<file path="src/rtl/fw_ip4_scan_rx.sv">
// Receive end of the IP4 scan interface: loads the DUT chain, shifts it out,
// packs the serial bits LSB first into 32-bit words and queues them for SW.
module fw_ip4_scan_rx #(
    parameter int CHAIN_MAX  = 768,
    parameter int FIFO_DEPTH = 32,
    parameter int DIV_W      = 8
) (
    input  logic             fw_clk,
    input  logic             fw_rst_n,
    input  logic             start,
    input  logic             clear,
    input  logic             rd_en,
    input  logic [DIV_W-1:0] clk_div,
    input  logic [9:0]       n_bits,
    input  logic             fw_scan_out,
    output logic             fw_scan_clk,
    output logic             fw_scan_load,
    output logic [31:0]      rd_data32,
    output logic [31:0]      status32
);

    localparam int          AW          = $clog2(FIFO_DEPTH);
    localparam logic [9:0]  CHAIN_MAX_L = 10'(CHAIN_MAX);
    localparam logic [AW:0] FULL_L      = (AW+1)'(FIFO_DEPTH);

    typedef enum logic [2:0] {
        ST_IDLE  = 3'd0,
        ST_LOAD  = 3'd1,
        ST_SHIFT = 3'd2,
        ST_FLUSH = 3'd3,
        ST_DONE  = 3'd4
    } state_t;

    state_t             state_r, state_nxt_s;
    logic [DIV_W-1:0]   div_cnt_r, clk_div_r;
    logic [9:0]         nbits_r, bits_r, n_clamp_s;
    logic [31:0]        word_r, push_data_r;
    logic               push_r, scan_clk_r, scan_load_r;
    logic               busy_r, done_r, ovf_r;
    logic               tick_s, sample_s, accept_s, pop_s, full_s, wr_ok_s;
    logic [31:0]        mem_r [FIFO_DEPTH];
    logic [AW-1:0]      wr_ptr_r, rd_ptr_r;
    logic [AW:0]        cnt_r;

    // Request clamp and shift-clock timing strobes.
    always_comb begin
        n_clamp_s = (n_bits > CHAIN_MAX_L) ? CHAIN_MAX_L : n_bits;
        tick_s    = ((state_r == ST_LOAD) || (state_r == ST_SHIFT)) && (div_cnt_r == clk_div_r);
        sample_s  = (state_r == ST_SHIFT) && tick_s && scan_clk_r;
        pop_s     = rd_en && (cnt_r != {(AW+1){1'b0}});
        full_s    = (cnt_r == FULL_L);
        wr_ok_s   = push_r && (!full_s || pop_s);
    end

    // Next-state decode; a start is only taken while no readout is in flight.
    always_comb begin
        state_nxt_s = state_r;
        accept_s    = 1'b0;
        if (clear) begin
            state_nxt_s = ST_IDLE;
        end else begin
            case (state_r)
                ST_IDLE, ST_DONE: begin
                    if (start) begin
                        accept_s    = 1'b1;
                        state_nxt_s = (n_clamp_s == 10'd0) ? ST_DONE : ST_LOAD;
                    end else begin
                        state_nxt_s = ST_IDLE;
                    end
                end
                ST_LOAD: begin
                    if (tick_s && scan_clk_r) begin
                        state_nxt_s = ST_SHIFT;
                    end else begin
                        state_nxt_s = ST_LOAD;
                    end
                end
                ST_SHIFT: begin
                    if (sample_s && ((bits_r + 10'd1) == nbits_r)) begin
                        state_nxt_s = ST_FLUSH;
                    end else begin
                        state_nxt_s = ST_SHIFT;
                    end
                end
                ST_FLUSH: state_nxt_s = ST_DONE;
                default:  state_nxt_s = ST_IDLE;
            endcase
        end
    end

    // Sequencer state, scan pin generation and word packing.
    always_ff @(posedge fw_clk or negedge fw_rst_n) begin
        if (!fw_rst_n) begin
            state_r     <= ST_IDLE;
            div_cnt_r   <= '0;
            clk_div_r   <= '0;
            nbits_r     <= 10'd0;
            bits_r      <= 10'd0;
            word_r      <= 32'd0;
            push_data_r <= 32'd0;
            push_r      <= 1'b0;
            scan_clk_r  <= 1'b0;
            scan_load_r <= 1'b0;
            busy_r      <= 1'b0;
            done_r      <= 1'b0;
        end else if (clear) begin
            state_r     <= ST_IDLE;
            div_cnt_r   <= '0;
            bits_r      <= 10'd0;
            word_r      <= 32'd0;
            push_r      <= 1'b0;
            scan_clk_r  <= 1'b0;
            scan_load_r <= 1'b0;
            busy_r      <= 1'b0;
            done_r      <= 1'b0;
        end else begin
            state_r <= state_nxt_s;
            busy_r  <= (state_nxt_s == ST_LOAD) || (state_nxt_s == ST_SHIFT) ||
                       (state_nxt_s == ST_FLUSH);
            push_r  <= 1'b0;
            if (accept_s) begin
                clk_div_r   <= clk_div;
                nbits_r     <= n_clamp_s;
                bits_r      <= 10'd0;
                word_r      <= 32'd0;
                div_cnt_r   <= '0;
                scan_clk_r  <= 1'b0;
                scan_load_r <= (n_clamp_s != 10'd0);
                done_r      <= 1'b0;
            end else begin
                if (state_r == ST_DONE) begin
                    done_r     <= 1'b1;
                    scan_clk_r <= 1'b0;
                end
                if (tick_s) begin
                    div_cnt_r  <= '0;
                    scan_clk_r <= ~scan_clk_r;
                    if ((state_r == ST_LOAD) && scan_clk_r) begin
                        scan_load_r <= 1'b0;
                    end
                end else if ((state_r == ST_LOAD) || (state_r == ST_SHIFT)) begin
                    div_cnt_r <= div_cnt_r + DIV_W'(1);
                end
                if (sample_s) begin
                    bits_r <= bits_r + 10'd1;
                    if (bits_r[4:0] == 5'd31) begin
                        push_r      <= 1'b1;
                        push_data_r <= {fw_scan_out, word_r[30:0]};
                        word_r      <= 32'd0;
                    end else begin
                        word_r[bits_r[4:0]] <= fw_scan_out;
                    end
                end
                // Partial last word; its unsampled upper bits are still zero.
                if ((state_r == ST_FLUSH) && (bits_r[4:0] != 5'd0)) begin
                    push_r      <= 1'b1;
                    push_data_r <= word_r;
                end
            end
        end
    end

    // FIFO pointers, occupancy and sticky overflow.
    always_ff @(posedge fw_clk or negedge fw_rst_n) begin
        if (!fw_rst_n) begin
            wr_ptr_r <= '0;
            rd_ptr_r <= '0;
            cnt_r    <= '0;
            ovf_r    <= 1'b0;
        end else if (clear) begin
            wr_ptr_r <= '0;
            rd_ptr_r <= '0;
            cnt_r    <= '0;
            ovf_r    <= 1'b0;
        end else begin
            if (wr_ok_s) begin
                wr_ptr_r <= wr_ptr_r + AW'(1);
            end
            if (pop_s) begin
                rd_ptr_r <= rd_ptr_r + AW'(1);
            end
            if (push_r && full_s && !pop_s) begin
                ovf_r <= 1'b1;
            end
            if (wr_ok_s && !pop_s) begin
                cnt_r <= cnt_r + (AW+1)'(1);
            end else if (!wr_ok_s && pop_s) begin
                cnt_r <= cnt_r - (AW+1)'(1);
            end
        end
    end

    // FIFO storage.
    always_ff @(posedge fw_clk) begin
        if (wr_ok_s && !clear) begin
            mem_r[wr_ptr_r] <= push_data_r;
        end
    end

    assign fw_scan_clk  = scan_clk_r;
    assign fw_scan_load = scan_load_r;
    assign rd_data32    = (cnt_r != {(AW+1){1'b0}}) ? mem_r[rd_ptr_r] : 32'd0;
    assign status32     = {6'd0, bits_r, 2'd0, 6'(cnt_r), 5'd0, ovf_r, done_r, busy_r};

endmodule

</file>
<file path="config.mk">
export PLATFORM = ihp-sg13g2
export DESIGN_NAME = fw_ip4_scan_rx
export DESIGN_NICKNAME = d
export VERILOG_FILES = /design/src/rtl/fw_ip4_scan_rx.sv
export SDC_FILE = /design/constraint.sdc
export NUM_CORES = 1
export LEC_CHECK = 0
export ABC_AREA = 1
export BUFFER_PORTS_ARGS = -buffer_cell sg13g2_buf_2
export CAP_MARGIN = 20
export CORE_MARGIN = 30
export CORE_UTILIZATION = 50
export DETAILED_ROUTE_END_ITERATION = 6
export PLACE_DENSITY = 0.72
export SETUP_SLACK_MARGIN = 0.4
export SKIP_CTS_REPAIR_TIMING = 1
export SLEW_MARGIN = 20
export SYNTH_ARGS = -nofsm -noshare
export SYNTH_HDL_FRONTEND = slang
export SYNTH_SLANG_ARGS = --single-unit
export TNS_END_PERCENT = 100
</file>
<file path="constraint.sdc">
create_clock -name fw_clk -period 1.85 [get_ports fw_clk]
set_input_delay 0 -clock fw_clk [delete_from_list [all_inputs] [get_ports fw_clk]]
set_output_delay 0 -clock fw_clk [all_outputs]
set_load 0.01 [all_outputs]
</file>
==> impl_metrics.tcl, run 1 <==
set metrics [dict create \
    layoutNonFillerInstCount 7790 \
    grt_overflow 0 \
    routed-wl-metal3_um 107000 \
    fmax_mhz 507 \
    regArea_mm2 0.0563 \
    place_congestion 0.489 \
    path_cells "buf_8, nor2_2, buf_8, buf_16, buf_8, a221oi_1, a221oi_1, nor3_2, nor3_2, buf_2, buf_2" \
    grt_pass1_vias 45589 \
    yosysWarnings 1 \
    synth.area.mux_share_pct 0.437 \
    cp_top_family "buffers and inverters" \
    grt_max_degree 17 \
    fin_worst_skew_ns 0.0137 \
    grt_antenna_before_repair 1 \
    multiInputGateArea_mm2 0.0351 \
    outcome "complete, but fails checks" \
    grt_pass1_wl_um 339000 \
    clock_path_buffers 4 \
    numCtsBuffers 193 \
    clock-sinks 1148 \
    p_seq_share_pct 51.9 \
    power_density_mw_per_mm2 528 \
    clk_latency_ns 0.42 \
    routedWlPerCell_um 30.2 \
    setup_ws_ns -0.123 \
    violations "max-fanout violations, negative setup slack" \
    track_usage_pct 11.2 \
    path_clk_slew_ns 0.02 \
    nFillCells 9532 \
    wirelength_metal2_um 114000 \
    via_per_inst 6.12 \
    crit_required_ns 1.85 \
    post-route-period-util_pct 107 \
    root_buffer "buf_16" \
    syn_inst 5973 \
    synth_comb_area_leader "compound AO/OA/AOI/OAI gates" \
    ant_nets 0 \
    synth-simple-area-share_pct 16.5 \
    cpPeakStageDelay_ns 0.26 \
    die_w_um 506 \
    synth.avg_cell_area_um2 16.7 \
    num_tap_cells 0 \
    nets 7798 \
    tightest_slew_ns 0.417 \
    seq_area_frac_synth_pct 56.5 \
    drive_gt1_share_pct 11.0 \
    dp.cells 7468 \
    initial_utilization_pct 50.5 \
    drv_fanout 2 \
    leakage_nw 5500 \
    cp_max_fo 7 \
    cap_violations 0 \
    drt_pass1_iterations 5 \
    combPwrFrac_pct 10.6 \
    hold_slack_ns 0.128 \
    yosys_register_bits 1148 \
    pre_cts_ws_ns 0.0149 \
    port_buffers 76 \
    via_count 47642 \
    p_switching_mw 11.9 \
    core-area_mm2 0.197 \
    cts_tree "built" \
    area_growth_pct 24.0 \
    hold_violations 0 \
    arrival_ns 1.97 \
    intPower_mw 53.2 \
    cp.buffers_inverters 6 \
    slew_violations 0 \
    finalSetupViolCount 17 \
    die_h_um 506 \
    peakVddDrop_mv 30.6 \
    wirelength_um 235000 \
    switching_share_pct 18.3 \
    htreeDepth 5 \
    hold_class "in2reg" \
    rsz0062_at_grt "true" \
    die_area_mm2 0.256 \
    route.metal4.wl_um 14000 \
    synth-xor-area-share_pct 0.306 \
    slew_headroom_pct 83.4 \
    cp-end-kind "primary output" \
    drt-initial-drc-count 3069 \
    cpMaxStageDelayCell "a221oi_1" \
    path_common_cell "buf_8" \
    yosysUniqueCellTypes 36 \
    r2r_slack_ns 0.04 \
    synthesis.area_mm2 0.0995 \
    synth_compound_area_share_pct 17.7 \
    critPathLaunchType "register" \
    io_pins 90 \
    drc_errors 0 \
    hpwl_um 173000 \
    p_clk_share_pct 37.5 \
    fin_crit_ns 1.97 \
    critPathKind "reg2out" \
    std_cell_rows 117 \
]
[area by class of cell]
| class | instances | share of cell area [%] |
|---|---|---|
| Sequential cell | 1148 | 45.6 |
| Multi-Input combinational cell | 3978 | 28.5 |
| Clock buffer | 209 | 7.68 |
| Timing Repair Buffer | 1157 | 10.9 |
| Clock inverter | 1 | 0.00882 |
| Inverter | 259 | 1.24 |
| Antenna cell | 1 | 0.00441 |
| Tie cell | 1037 | 6.10 |
[power by group through the flow]
stage	combinational [mW]	sequential, mW	clock [mW]
final	6.91	33.8	24.4
after global placement	4.86	34.1	0
after floorplan	2.64	34.1	0
after global routing	7.36	33.8	25.3
after detailed placement	4.91	34.1	0
after CTS	4.94	33.8	24.4
[path summary, 6_finish.rpt]
check,from,endpoint,cells after the start
min,clk_div[0],clk_div_r[0],3
max reg2reg,cnt_r[1],mem_r[8][9],13
min reg2reg,mem_r[16][26],mem_r[16][26],2
min in group asynchronous,fw_rst_n,nbits_r[2],3
max in group asynchronous,fw_rst_n,rd_ptr_r[1],5
max,rd_ptr_r[1],rd_data32[18],11
[layout by cell type, fill, tap and decap left out, types with 4 or more instances in the layout]
cell type,synthesis,final
a21oi_1,357,326
o21ai_1,1313,1313
a21o_1,17,17
nor4_1,7,6
a22oi_1,80,80
buf_16,0,259
nand3_1,284,284
dlygate4sd3_1,0,25
nand2_2,15,39
tiehi,1,1024
and3_2,0,5
inv_4,2,5
nor3_2,2,17
dfrbpq_2,0,10
inv_2,11,8
mux2_1,24,24
buf_4,96,82
xnor2_1,17,17
nand2b_1,161,160
buf_8,112,117
nor2_2,25,34
buf_1,188,646
nor2b_1,52,49
tielo,1,13
dfrbpq_1,1148,1138
and2_1,8,8
a221oi_1,89,89
buf_2,190,237
nor2b_2,2,5
nor3_1,43,28
a21oi_2,4,35
nor2_1,171,162
nand2_1,1265,1241
inv_1,246,243
xor2_1,4,4
nand4_1,28,28
[cells by family (layout without fill, tap and decap cells)]
family | Yosys count | after routing
DFF | 1148 | 1148
muxes | 24 | 24
and+or+nand+nor | 2073 | 2073
xor gates and xnor gates | 21 | 21
other | 2 | 1038
AOI/OAI and AO/OA | 1860 | 1860
buffers and inverters | 845 | 1626
[layer usage]
metal   track usage [%]  part of all wire (%)  vias up
Metal5          0.00918                  0.13        -
Metal4            0.580                   6.0       30
Metal3             19.0                    45     1890
Metal2             25.9                    49    22124
Metal1                -                     -    23598
[metrics by stage]
| step | area, um2 | utilization (%) | TNS [ns] | power (mW) |
|---|---|---|---|---|
| after floorplan | 107000 | - | 0 | 36.7 |
| after global placement | 109000 | 55.3 | -0.0159 | 39.0 |
| after detailed placement | 109000 | 55.3 | 0 | 39.0 |
| after CTS | 119000 | 60.1 | -10.97 | 63.1 |
| after global routing | 123000 | 62.6 | -6.84 | 66.5 |
| final | 123000 | 62.6 | -1.06 | 65.2 |
[state kept, by name, summed over array words and instances, names as in the netlist, 6 cells and up]
signal,flops
clk_div_r,8
bits_r,10
word_r,31
push_data_r,32
div_cnt_r,8
cnt_r,6
nbits_r,10
mem_r,1024
[worst reg2reg max path: cells and delay by family (launching register included)]
family	cells	stage delay, ns
and+or+nand+nor	8	0.75
AOI/OAI and AO/OA	1	0.14
buffers and inverters	4	0.60
DFF	1	0.19
[synth_stat cells (all sizes together)]
library cell,number,share of area (%)
nand4,28,0.31
a21o,17,0.22
nor2b,54,0.50
dfrbpq,1148,57
nand3,284,2.6
mux2,24,0.44
tielo,1,0.0073
tiehi,1,0.0073
nor3,45,0.42
a21oi,361,3.3
nand2,1280,9.4
inv,259,1.4
buf,586,7.2
nand2b,161,1.5
or2,1,0.0091
or4,1,0.015
o21ai,1313,12
a22oi,80,0.87
and3,7,0.089
nor4,7,0.077
and2,8,0.073
xnor2,17,0.25
nand3b,1,0.013
a221oi,89,1.3
nor2,196,1.5
xor2,4,0.058
Note: power is estimated with default switching activity, not from simulation.
==> inputs of run 2 (changes only) <==
HOLD_SLACK_MARGIN = 0.12   (was unset)
SETUP_SLACK_MARGIN = 0.5   (was 0.4)
==> run 2 against run 1 <==
The flow still finishes with violations (max-fanout violations, negative setup slack). Sequential share of layout area fell by 0.63 points. Routed wire length increased by 2.2%. Worst hold slack better by 0.10 ns. Critical path depth did not move. Via count is 1.2% higher. Utilization up 0.89 points. Global-route usage up 0.17 points. Combinational power down 8.5%. Register-to-register slack got worse by 0.05 ns. Largest cell class unchanged.
==> impl_metrics.tcl, run 2 (synthesis gave the netlist of run 1 again) <==
set metrics [dict create \
    outcome "complete, but fails checks" \
    violations "max-fanout violations, negative setup slack" \
    cp-end-kind "primary output" \
    drt_pass1_iterations 5 \
    critPathKind "reg2out" \
    p_switching_mw 11.7 \
    drc_errors 0 \
    ant_nets 0 \
    power_density_mw_per_mm2 515 \
    hold_class "in2reg" \
    p_total_mw 64.5 \
    clk_latency_ns 0.42 \
    die_h_um 506 \
    track_usage_pct 11.4 \
    cpPeakStageDelay_ns 0.38 \
    grt_antenna_before_repair 0 \
    intPower_mw 52.8 \
    p_seq_share_pct 52.5 \
    dp.cells 7477 \
    fmax_mhz 471 \
    tightest_slew_ns 0.569 \
    std_cell_rows 117 \
    p_clk_share_pct 37.7 \
    die_w_um 506 \
    slew_violations 0 \
    diodes 0 \
    route.metal4.wl_um 15500 \
    final_cell_mix "1313 x o21ai_1, 1234 x nand2_1, 1132 x dfrbpq_1" \
    area_growth_pct 25.7 \
    initial_utilization_pct 50.5 \
    num_tap_cells 0 \
    nets 7843 \
    clock-sinks 1148 \
    via_count 48219 \
    hold_violations 0 \
    cp_top_family "compound AO/OA/AOI/OAI gates" \
    via_per_inst 6.16 \
    numCtsBuffers 193 \
    path_clk_slew_ns 0.02 \
    root_buffer "buf_16" \
    fin_worst_skew_ns 0.0102 \
    drt-initial-drc-count 3189 \
    post-route-period-util_pct 115 \
    layoutNonFillerInstCount 7834 \
    slew_headroom_pct 77.3 \
    path_common_cell "buf_8" \
    largestRegisters "mem_r (1024), push_data_r (32), word_r (31)" \
    rsz0062_at_grt "true" \
    grt_overflow 0 \
    peakVddDrop_mv 19.2 \
    finalSetupViolCount 24 \
    die_area_mm2 0.256 \
    core-area_mm2 0.197 \
    routedWlPerCell_um 30.7 \
    switching_share_pct 18.1 \
    path_cells "buf_8, nor2_2, buf_8, buf_16, buf_2, a221oi_1, a221oi_1, nor3_1, a221oi_1, buf_8, buf_8" \
    drv_fanout 1 \
    routed-wl-metal3_um 109000 \
    cts_tree "built" \
    cpMaxStageDelayCell "a221oi_1" \
    crit_required_ns 1.85 \
    cp_max_fo 8 \
    multiInputGateArea_mm2 0.0352 \
    nFillCells 9330 \
    critPathLaunchType "register" \
    drive_gt1_share_pct 12.2 \
    clock_path_buffers 4 \
    grt_pass1_vias 45920 \
    arrival_ns 2.12 \
    layout_commonest_cell "o21ai_1" \
    largest-register "mem_r" \
    combPwrFrac_pct 9.8 \
    htreeDepth 5 \
    highest_layer "Metal5" \
    wirelength_um 240000 \
    largest_reg_flops 1024 \
    place_congestion 0.495 \
    grt_max_degree 17 \
    regArea_mm2 0.0563 \
    setup_ws_ns -0.273 \
    wirelength_metal2_um 116000 \
    port_buffers 76 \
    fin_crit_ns 2.12 \
    grt_pass1_wl_um 343000 \
    hpwl_um 175000 \
    leakage_nw 5450 \
    cp.buffers_inverters 6 \
    cap_violations 0 \
    io_pins 90 \
]
==> run 2: cell types whose count changed in the layout (fill, tap and decap cells not counted), sizes merged <==
cell,previous run,this run
buf,1341,1369
antennanp,1,0
dlygate4sd3,25,42
==> run 2: metrics by stage <==
| stage | util, % | hold slack (ns) | cell area [um2] | worst slack, ns | setup TNS [ns] |
|---|---|---|---|---|---|
| 4_1_cts | 60.3 | -0.339 | 119000 | -0.748 | -13.39 |
| 5_1_grt | 63.5 | 0.123 | 125000 | -0.484 | -9.95 |
| 3_5_place_dp | 55.5 | 0.180 | 109000 | -0.215 | -0.956 |
| 3_3_place_gp | 55.5 | 0.178 | 109000 | -0.188 | -0.432 |
| 2_1_floorplan | - | 0.0970 | 107000 | 0.496 | 0 |
| 6_report | 63.5 | 0.231 | 125000 | -0.273 | -1.80 |
==> run 2: power groups by stage <==
| stage | registers [mW] | clock network (mW) | logic [mW] |
|---|---|---|---|
| after floorplan | 34.1 | 0 | 2.64 |
| after global placement | 34.1 | 0 | 4.75 |
| after detailed placement | 34.1 | 0 | 4.81 |
| after CTS | 33.8 | 24.3 | 4.85 |
| after global routing | 33.8 | 25.3 | 6.78 |
| final | 33.8 | 24.3 | 6.32 |
==> run 2: path summary, 6_finish.rpt <==
kind,startpoint,endpoint,slack [ns],depth (start not counted)
worst max register to register,wr_ptr_r[4],mem_r[21][23],-0.01,6
max in group asynchronous,fw_rst_n,clk_div_r[4],0.93,5
worst min-delay path,clear,state_r[1],0.23,3
min in group asynchronous,fw_rst_n,nbits_r[3],0.25,2
worst max-delay path,rd_ptr_r[0],rd_data32[4],-0.27,11
worst min register to register,mem_r[16][26],mem_r[16][26],0.28,2
==> run 2: final cells by class <==
type / count / share of cell area (%)
Clock buffer: 209 / 7.57
Sequential cell: 1148 / 45.0
Timing Repair Buffer: 1202 / 12.1
Clock inverter: 1 / 0.00870
Inverter: 259 / 1.17
Tie cell: 1037 / 6.01
Multi-Input combinational cell: 3978 / 28.1
==> run 2: worst min-delay path: stages <==
cell,delay [ns]
buf_2,0.05
dlygate4sd3_1,0.47
a21oi_1,0.08
==> run 2: metal layers <==
metal   GRT usage, %  vias up
Metal5       0.00918        -
Metal4         0.453       34
Metal3          19.4     1981
Metal2          26.3    22486
Metal1             -    23718
==> inputs of run 3 (changes only) <==
ABC_AREA = unset   (was 1)
==> run 3 against run 2 <==
The run still ends with max-fanout violations, negative setup slack unresolved. First-iteration DRC count shrank 41%. Clock power is essentially flat. Die area shrank 0.45%. Sequential share of layout area shrank 0.76 points. Synthesized cell count shrank 39%. Design area grew 1.7%. Highest routed layer unchanged.
==> impl_metrics.tcl, run 3 <==
set metrics [dict create \
    outcome "complete, but fails checks" \
    violations "max-fanout violations, negative setup slack" \
    die_area_mm2 0.255 \
    synth_common_cells "1148 x dfrbpq_1, 1104 x mux2_1, 291 x mux4_1" \
    diodes 0 \
    clk_latency_ns 0.42 \
    fin_worst_skew_ns 0.00985 \
    layout_commonest_cell "dfrbpq_1" \
    drive_gt1_share_pct 15.9 \
    largestRegisters "mem_r (1024), push_data_r (32), word_r (31)" \
    hold_class "in2reg" \
    fmax_mhz 528 \
    slew_headroom_pct 83.9 \
    rsz0062_at_grt "true" \
    setup_ws_ns -0.0432 \
    grt_pass1_vias 34138 \
    ant_nets 0 \
    fin_crit_ns 1.89 \
    via_count 33459 \
    yosysWarnings 1 \
    drc_errors 0 \
    std_cell_rows 117 \
    cap_violations 0 \
    leakage_nw 5570 \
    yosysUniqueCellTypes 38 \
    cts_tree "built" \
    startpoint "rd_ptr_r[2]" \
    min_from "rd_en" \
    slew_violations 0 \
    yosys.area.top_type "dfrbpq_1" \
    port_buffers 76 \
    power_density_mw_per_mm2 517 \
    critPathLaunchType "register" \
    grt_overflow 0 \
    area_growth_pct 28.6 \
    p_seq_share_pct 51.5 \
    hold_violations 0 \
    critPathKind "reg2out" \
    largest-register "mem_r" \
    htreeDepth 5 \
    yosys_most_used_dff "dfrbpq_1" \
    core-area_mm2 0.197 \
    drt-initial-drc-count 1887 \
    finalSetupViolCount 4 \
    arrival_ns 1.89 \
    num_tap_cells 0 \
    timing.rr.start "cnt_r[2]" \
    synth_most_common_cell "dfrbpq_1" \
    via_per_inst 6.25 \
    final_cell_mix "1130 x dfrbpq_1, 1100 x mux2_1, 1024 x tiehi" \
    place_congestion 0.482 \
    drt_pass1_iterations 6 \
    yosysTopAreaCellShare_pct 56.8 \
    die_h_um 505 \
    root_buffer "buf_16" \
    tightest_slew_ns 0.403 \
    peakVddDrop_mv 25.0 \
    cp-end-kind "primary output" \
    synth.avg_cell_area_um2 27.4 \
    finalInstanceArea_mm2 0.127 \
    clock-sinks 1148 \
    cp_max_fo 6 \
    synth.area.top_cells "dfrbpq_1 57%, mux2_1 20%, mux4_1 11%" \
    crit_required_ns 1.85 \
    p_clk_share_pct 37.0 \
    yosys_register_bits 1148 \
    track_usage_pct 9.69 \
    path_clk_slew_ns 0.02 \
    postPlaceCellArea_mm2 0.107 \
    grt_pass1_wl_um 283000 \
    synthesis.area_mm2 0.0990 \
    io_pins 90 \
    grt_antenna_before_repair 2 \
    clock_path_buffers 4 \
    die_w_um 505 \
    post-route-period-util_pct 102 \
    final_util_pct 64.8 \
    wirelength_um 211000 \
    intPower_mw 54.8 \
    syn_inst 3618 \
    drv_fanout 1 \
    initial_utilization_pct 50.4 \
    seq_area_frac_synth_pct 56.8 \
    combPwrFrac_pct 11.4 \
    grt_max_degree 17 \
    largest_reg_flops 1024 \
    numCtsBuffers 193 \
    p_switching_mw 11.0 \
    switching_share_pct 16.7 \
    hpwl_um 144000 \
    nets 5360 \
    routedWlPerCell_um 39.5 \
]
## run 3: layout make-up
cell class | instances | area (um2)
Fill cell | 8114 | 69300
Tie cell | 1037 | 7530
Clock buffer | 209 | 9480
Timing Repair Buffer | 948 | 16900
Multi-Input combinational cell | 1969 | 36900
Sequential cell | 1148 | 56300
Clock inverter | 1 | 10.9
Inverter | 39 | 214
## run 3: kinds of logic after synthesis
| family | count (synthesis) | synth area share [%] |
|---|---|---|
| AOI/OAI and AO/OA | 205 | 1.94 |
| xor gates and xnor gates | 43 | 0.630 |
| buffers and inverters | 499 | 6.30 |
| DFF | 1148 | 56.8 |
| muxes | 1395 | 31.4 |
| other | 2 | 0.0147 |
| and+or+nand+nor | 326 | 2.90 |
## run 3: path summary, 6_finish.rpt
| check | end | slack (ns) | cells past startpoint |
|---|---|---|---|
| max | rd_data32[30] | -0.04 | 9 |
| min | wr_ptr_r[0] | 0.16 | 6 |
| max reg2reg | mem_r[21][30] | -0.01 | 14 |
| min reg2reg | word_r[26] | 0.29 | 2 |
| max in group asynchronous | push_data_r[10] | 1.01 | 5 |
| min in group asynchronous | push_r | 0.22 | 2 |
## run 3: stage by stage
| step | hold slack, ns | setup TNS, ns | power [mW] | worst slack (ns) | std cells |
|---|---|---|---|---|---|
| 3_5_place_dp | 0.177 | -2.41 | 40.2 | -0.0659 | 4848 |
| 3_3_place_gp | 0.172 | -0.576 | 40.2 | -0.0383 | 4848 |
| 4_1_cts | -0.360 | -15.89 | 64.3 | -0.431 | 5058 |
| 6_report | 0.164 | -0.0888 | 65.9 | -0.0432 | 5351 |
| 5_1_grt | 0.107 | -7.40 | 67.1 | -0.206 | 5351 |
| 2_1_floorplan | 0.0970 | 0 | 38.7 | 0.418 | 4653 |
## run 3: routing by layer
layer | up-vias | track usage, % | wire (um)
Metal2 | 15896 | 22.3 | 110000
Metal5 | - | 0 | 181
Metal1 | 16769 | - | -
Metal3 | 772 | 16.7 | 94200
Metal4 | 22 | 0.168 | 7210
## run 3: power by group through the flow
| stage | Clock (mW) | Sequential [mW] | Combinational, mW |
|---|---|---|---|
| finish | 24.4 | 33.9 | 7.54 |
| global route | 25.3 | 33.9 | 7.86 |
| CTS | 24.3 | 33.9 | 6.02 |
| detailed placement | 0 | 34.2 | 6.00 |
| global placement | 0 | 34.2 | 5.99 |
| floorplan | 0 | 34.2 | 4.55 |
## run 3: critical path, cell delays in order (launching register included)
cell and delay (ns):
dfrbpq_2 0.26, buf_8 0.13, buf_8 0.10, mux4_1 0.23, mux2_1 0.17, nor2_1 0.10, a21oi_1 0.06, a22oi_1 0.25
inv_1 0.07, buf_2 0.10
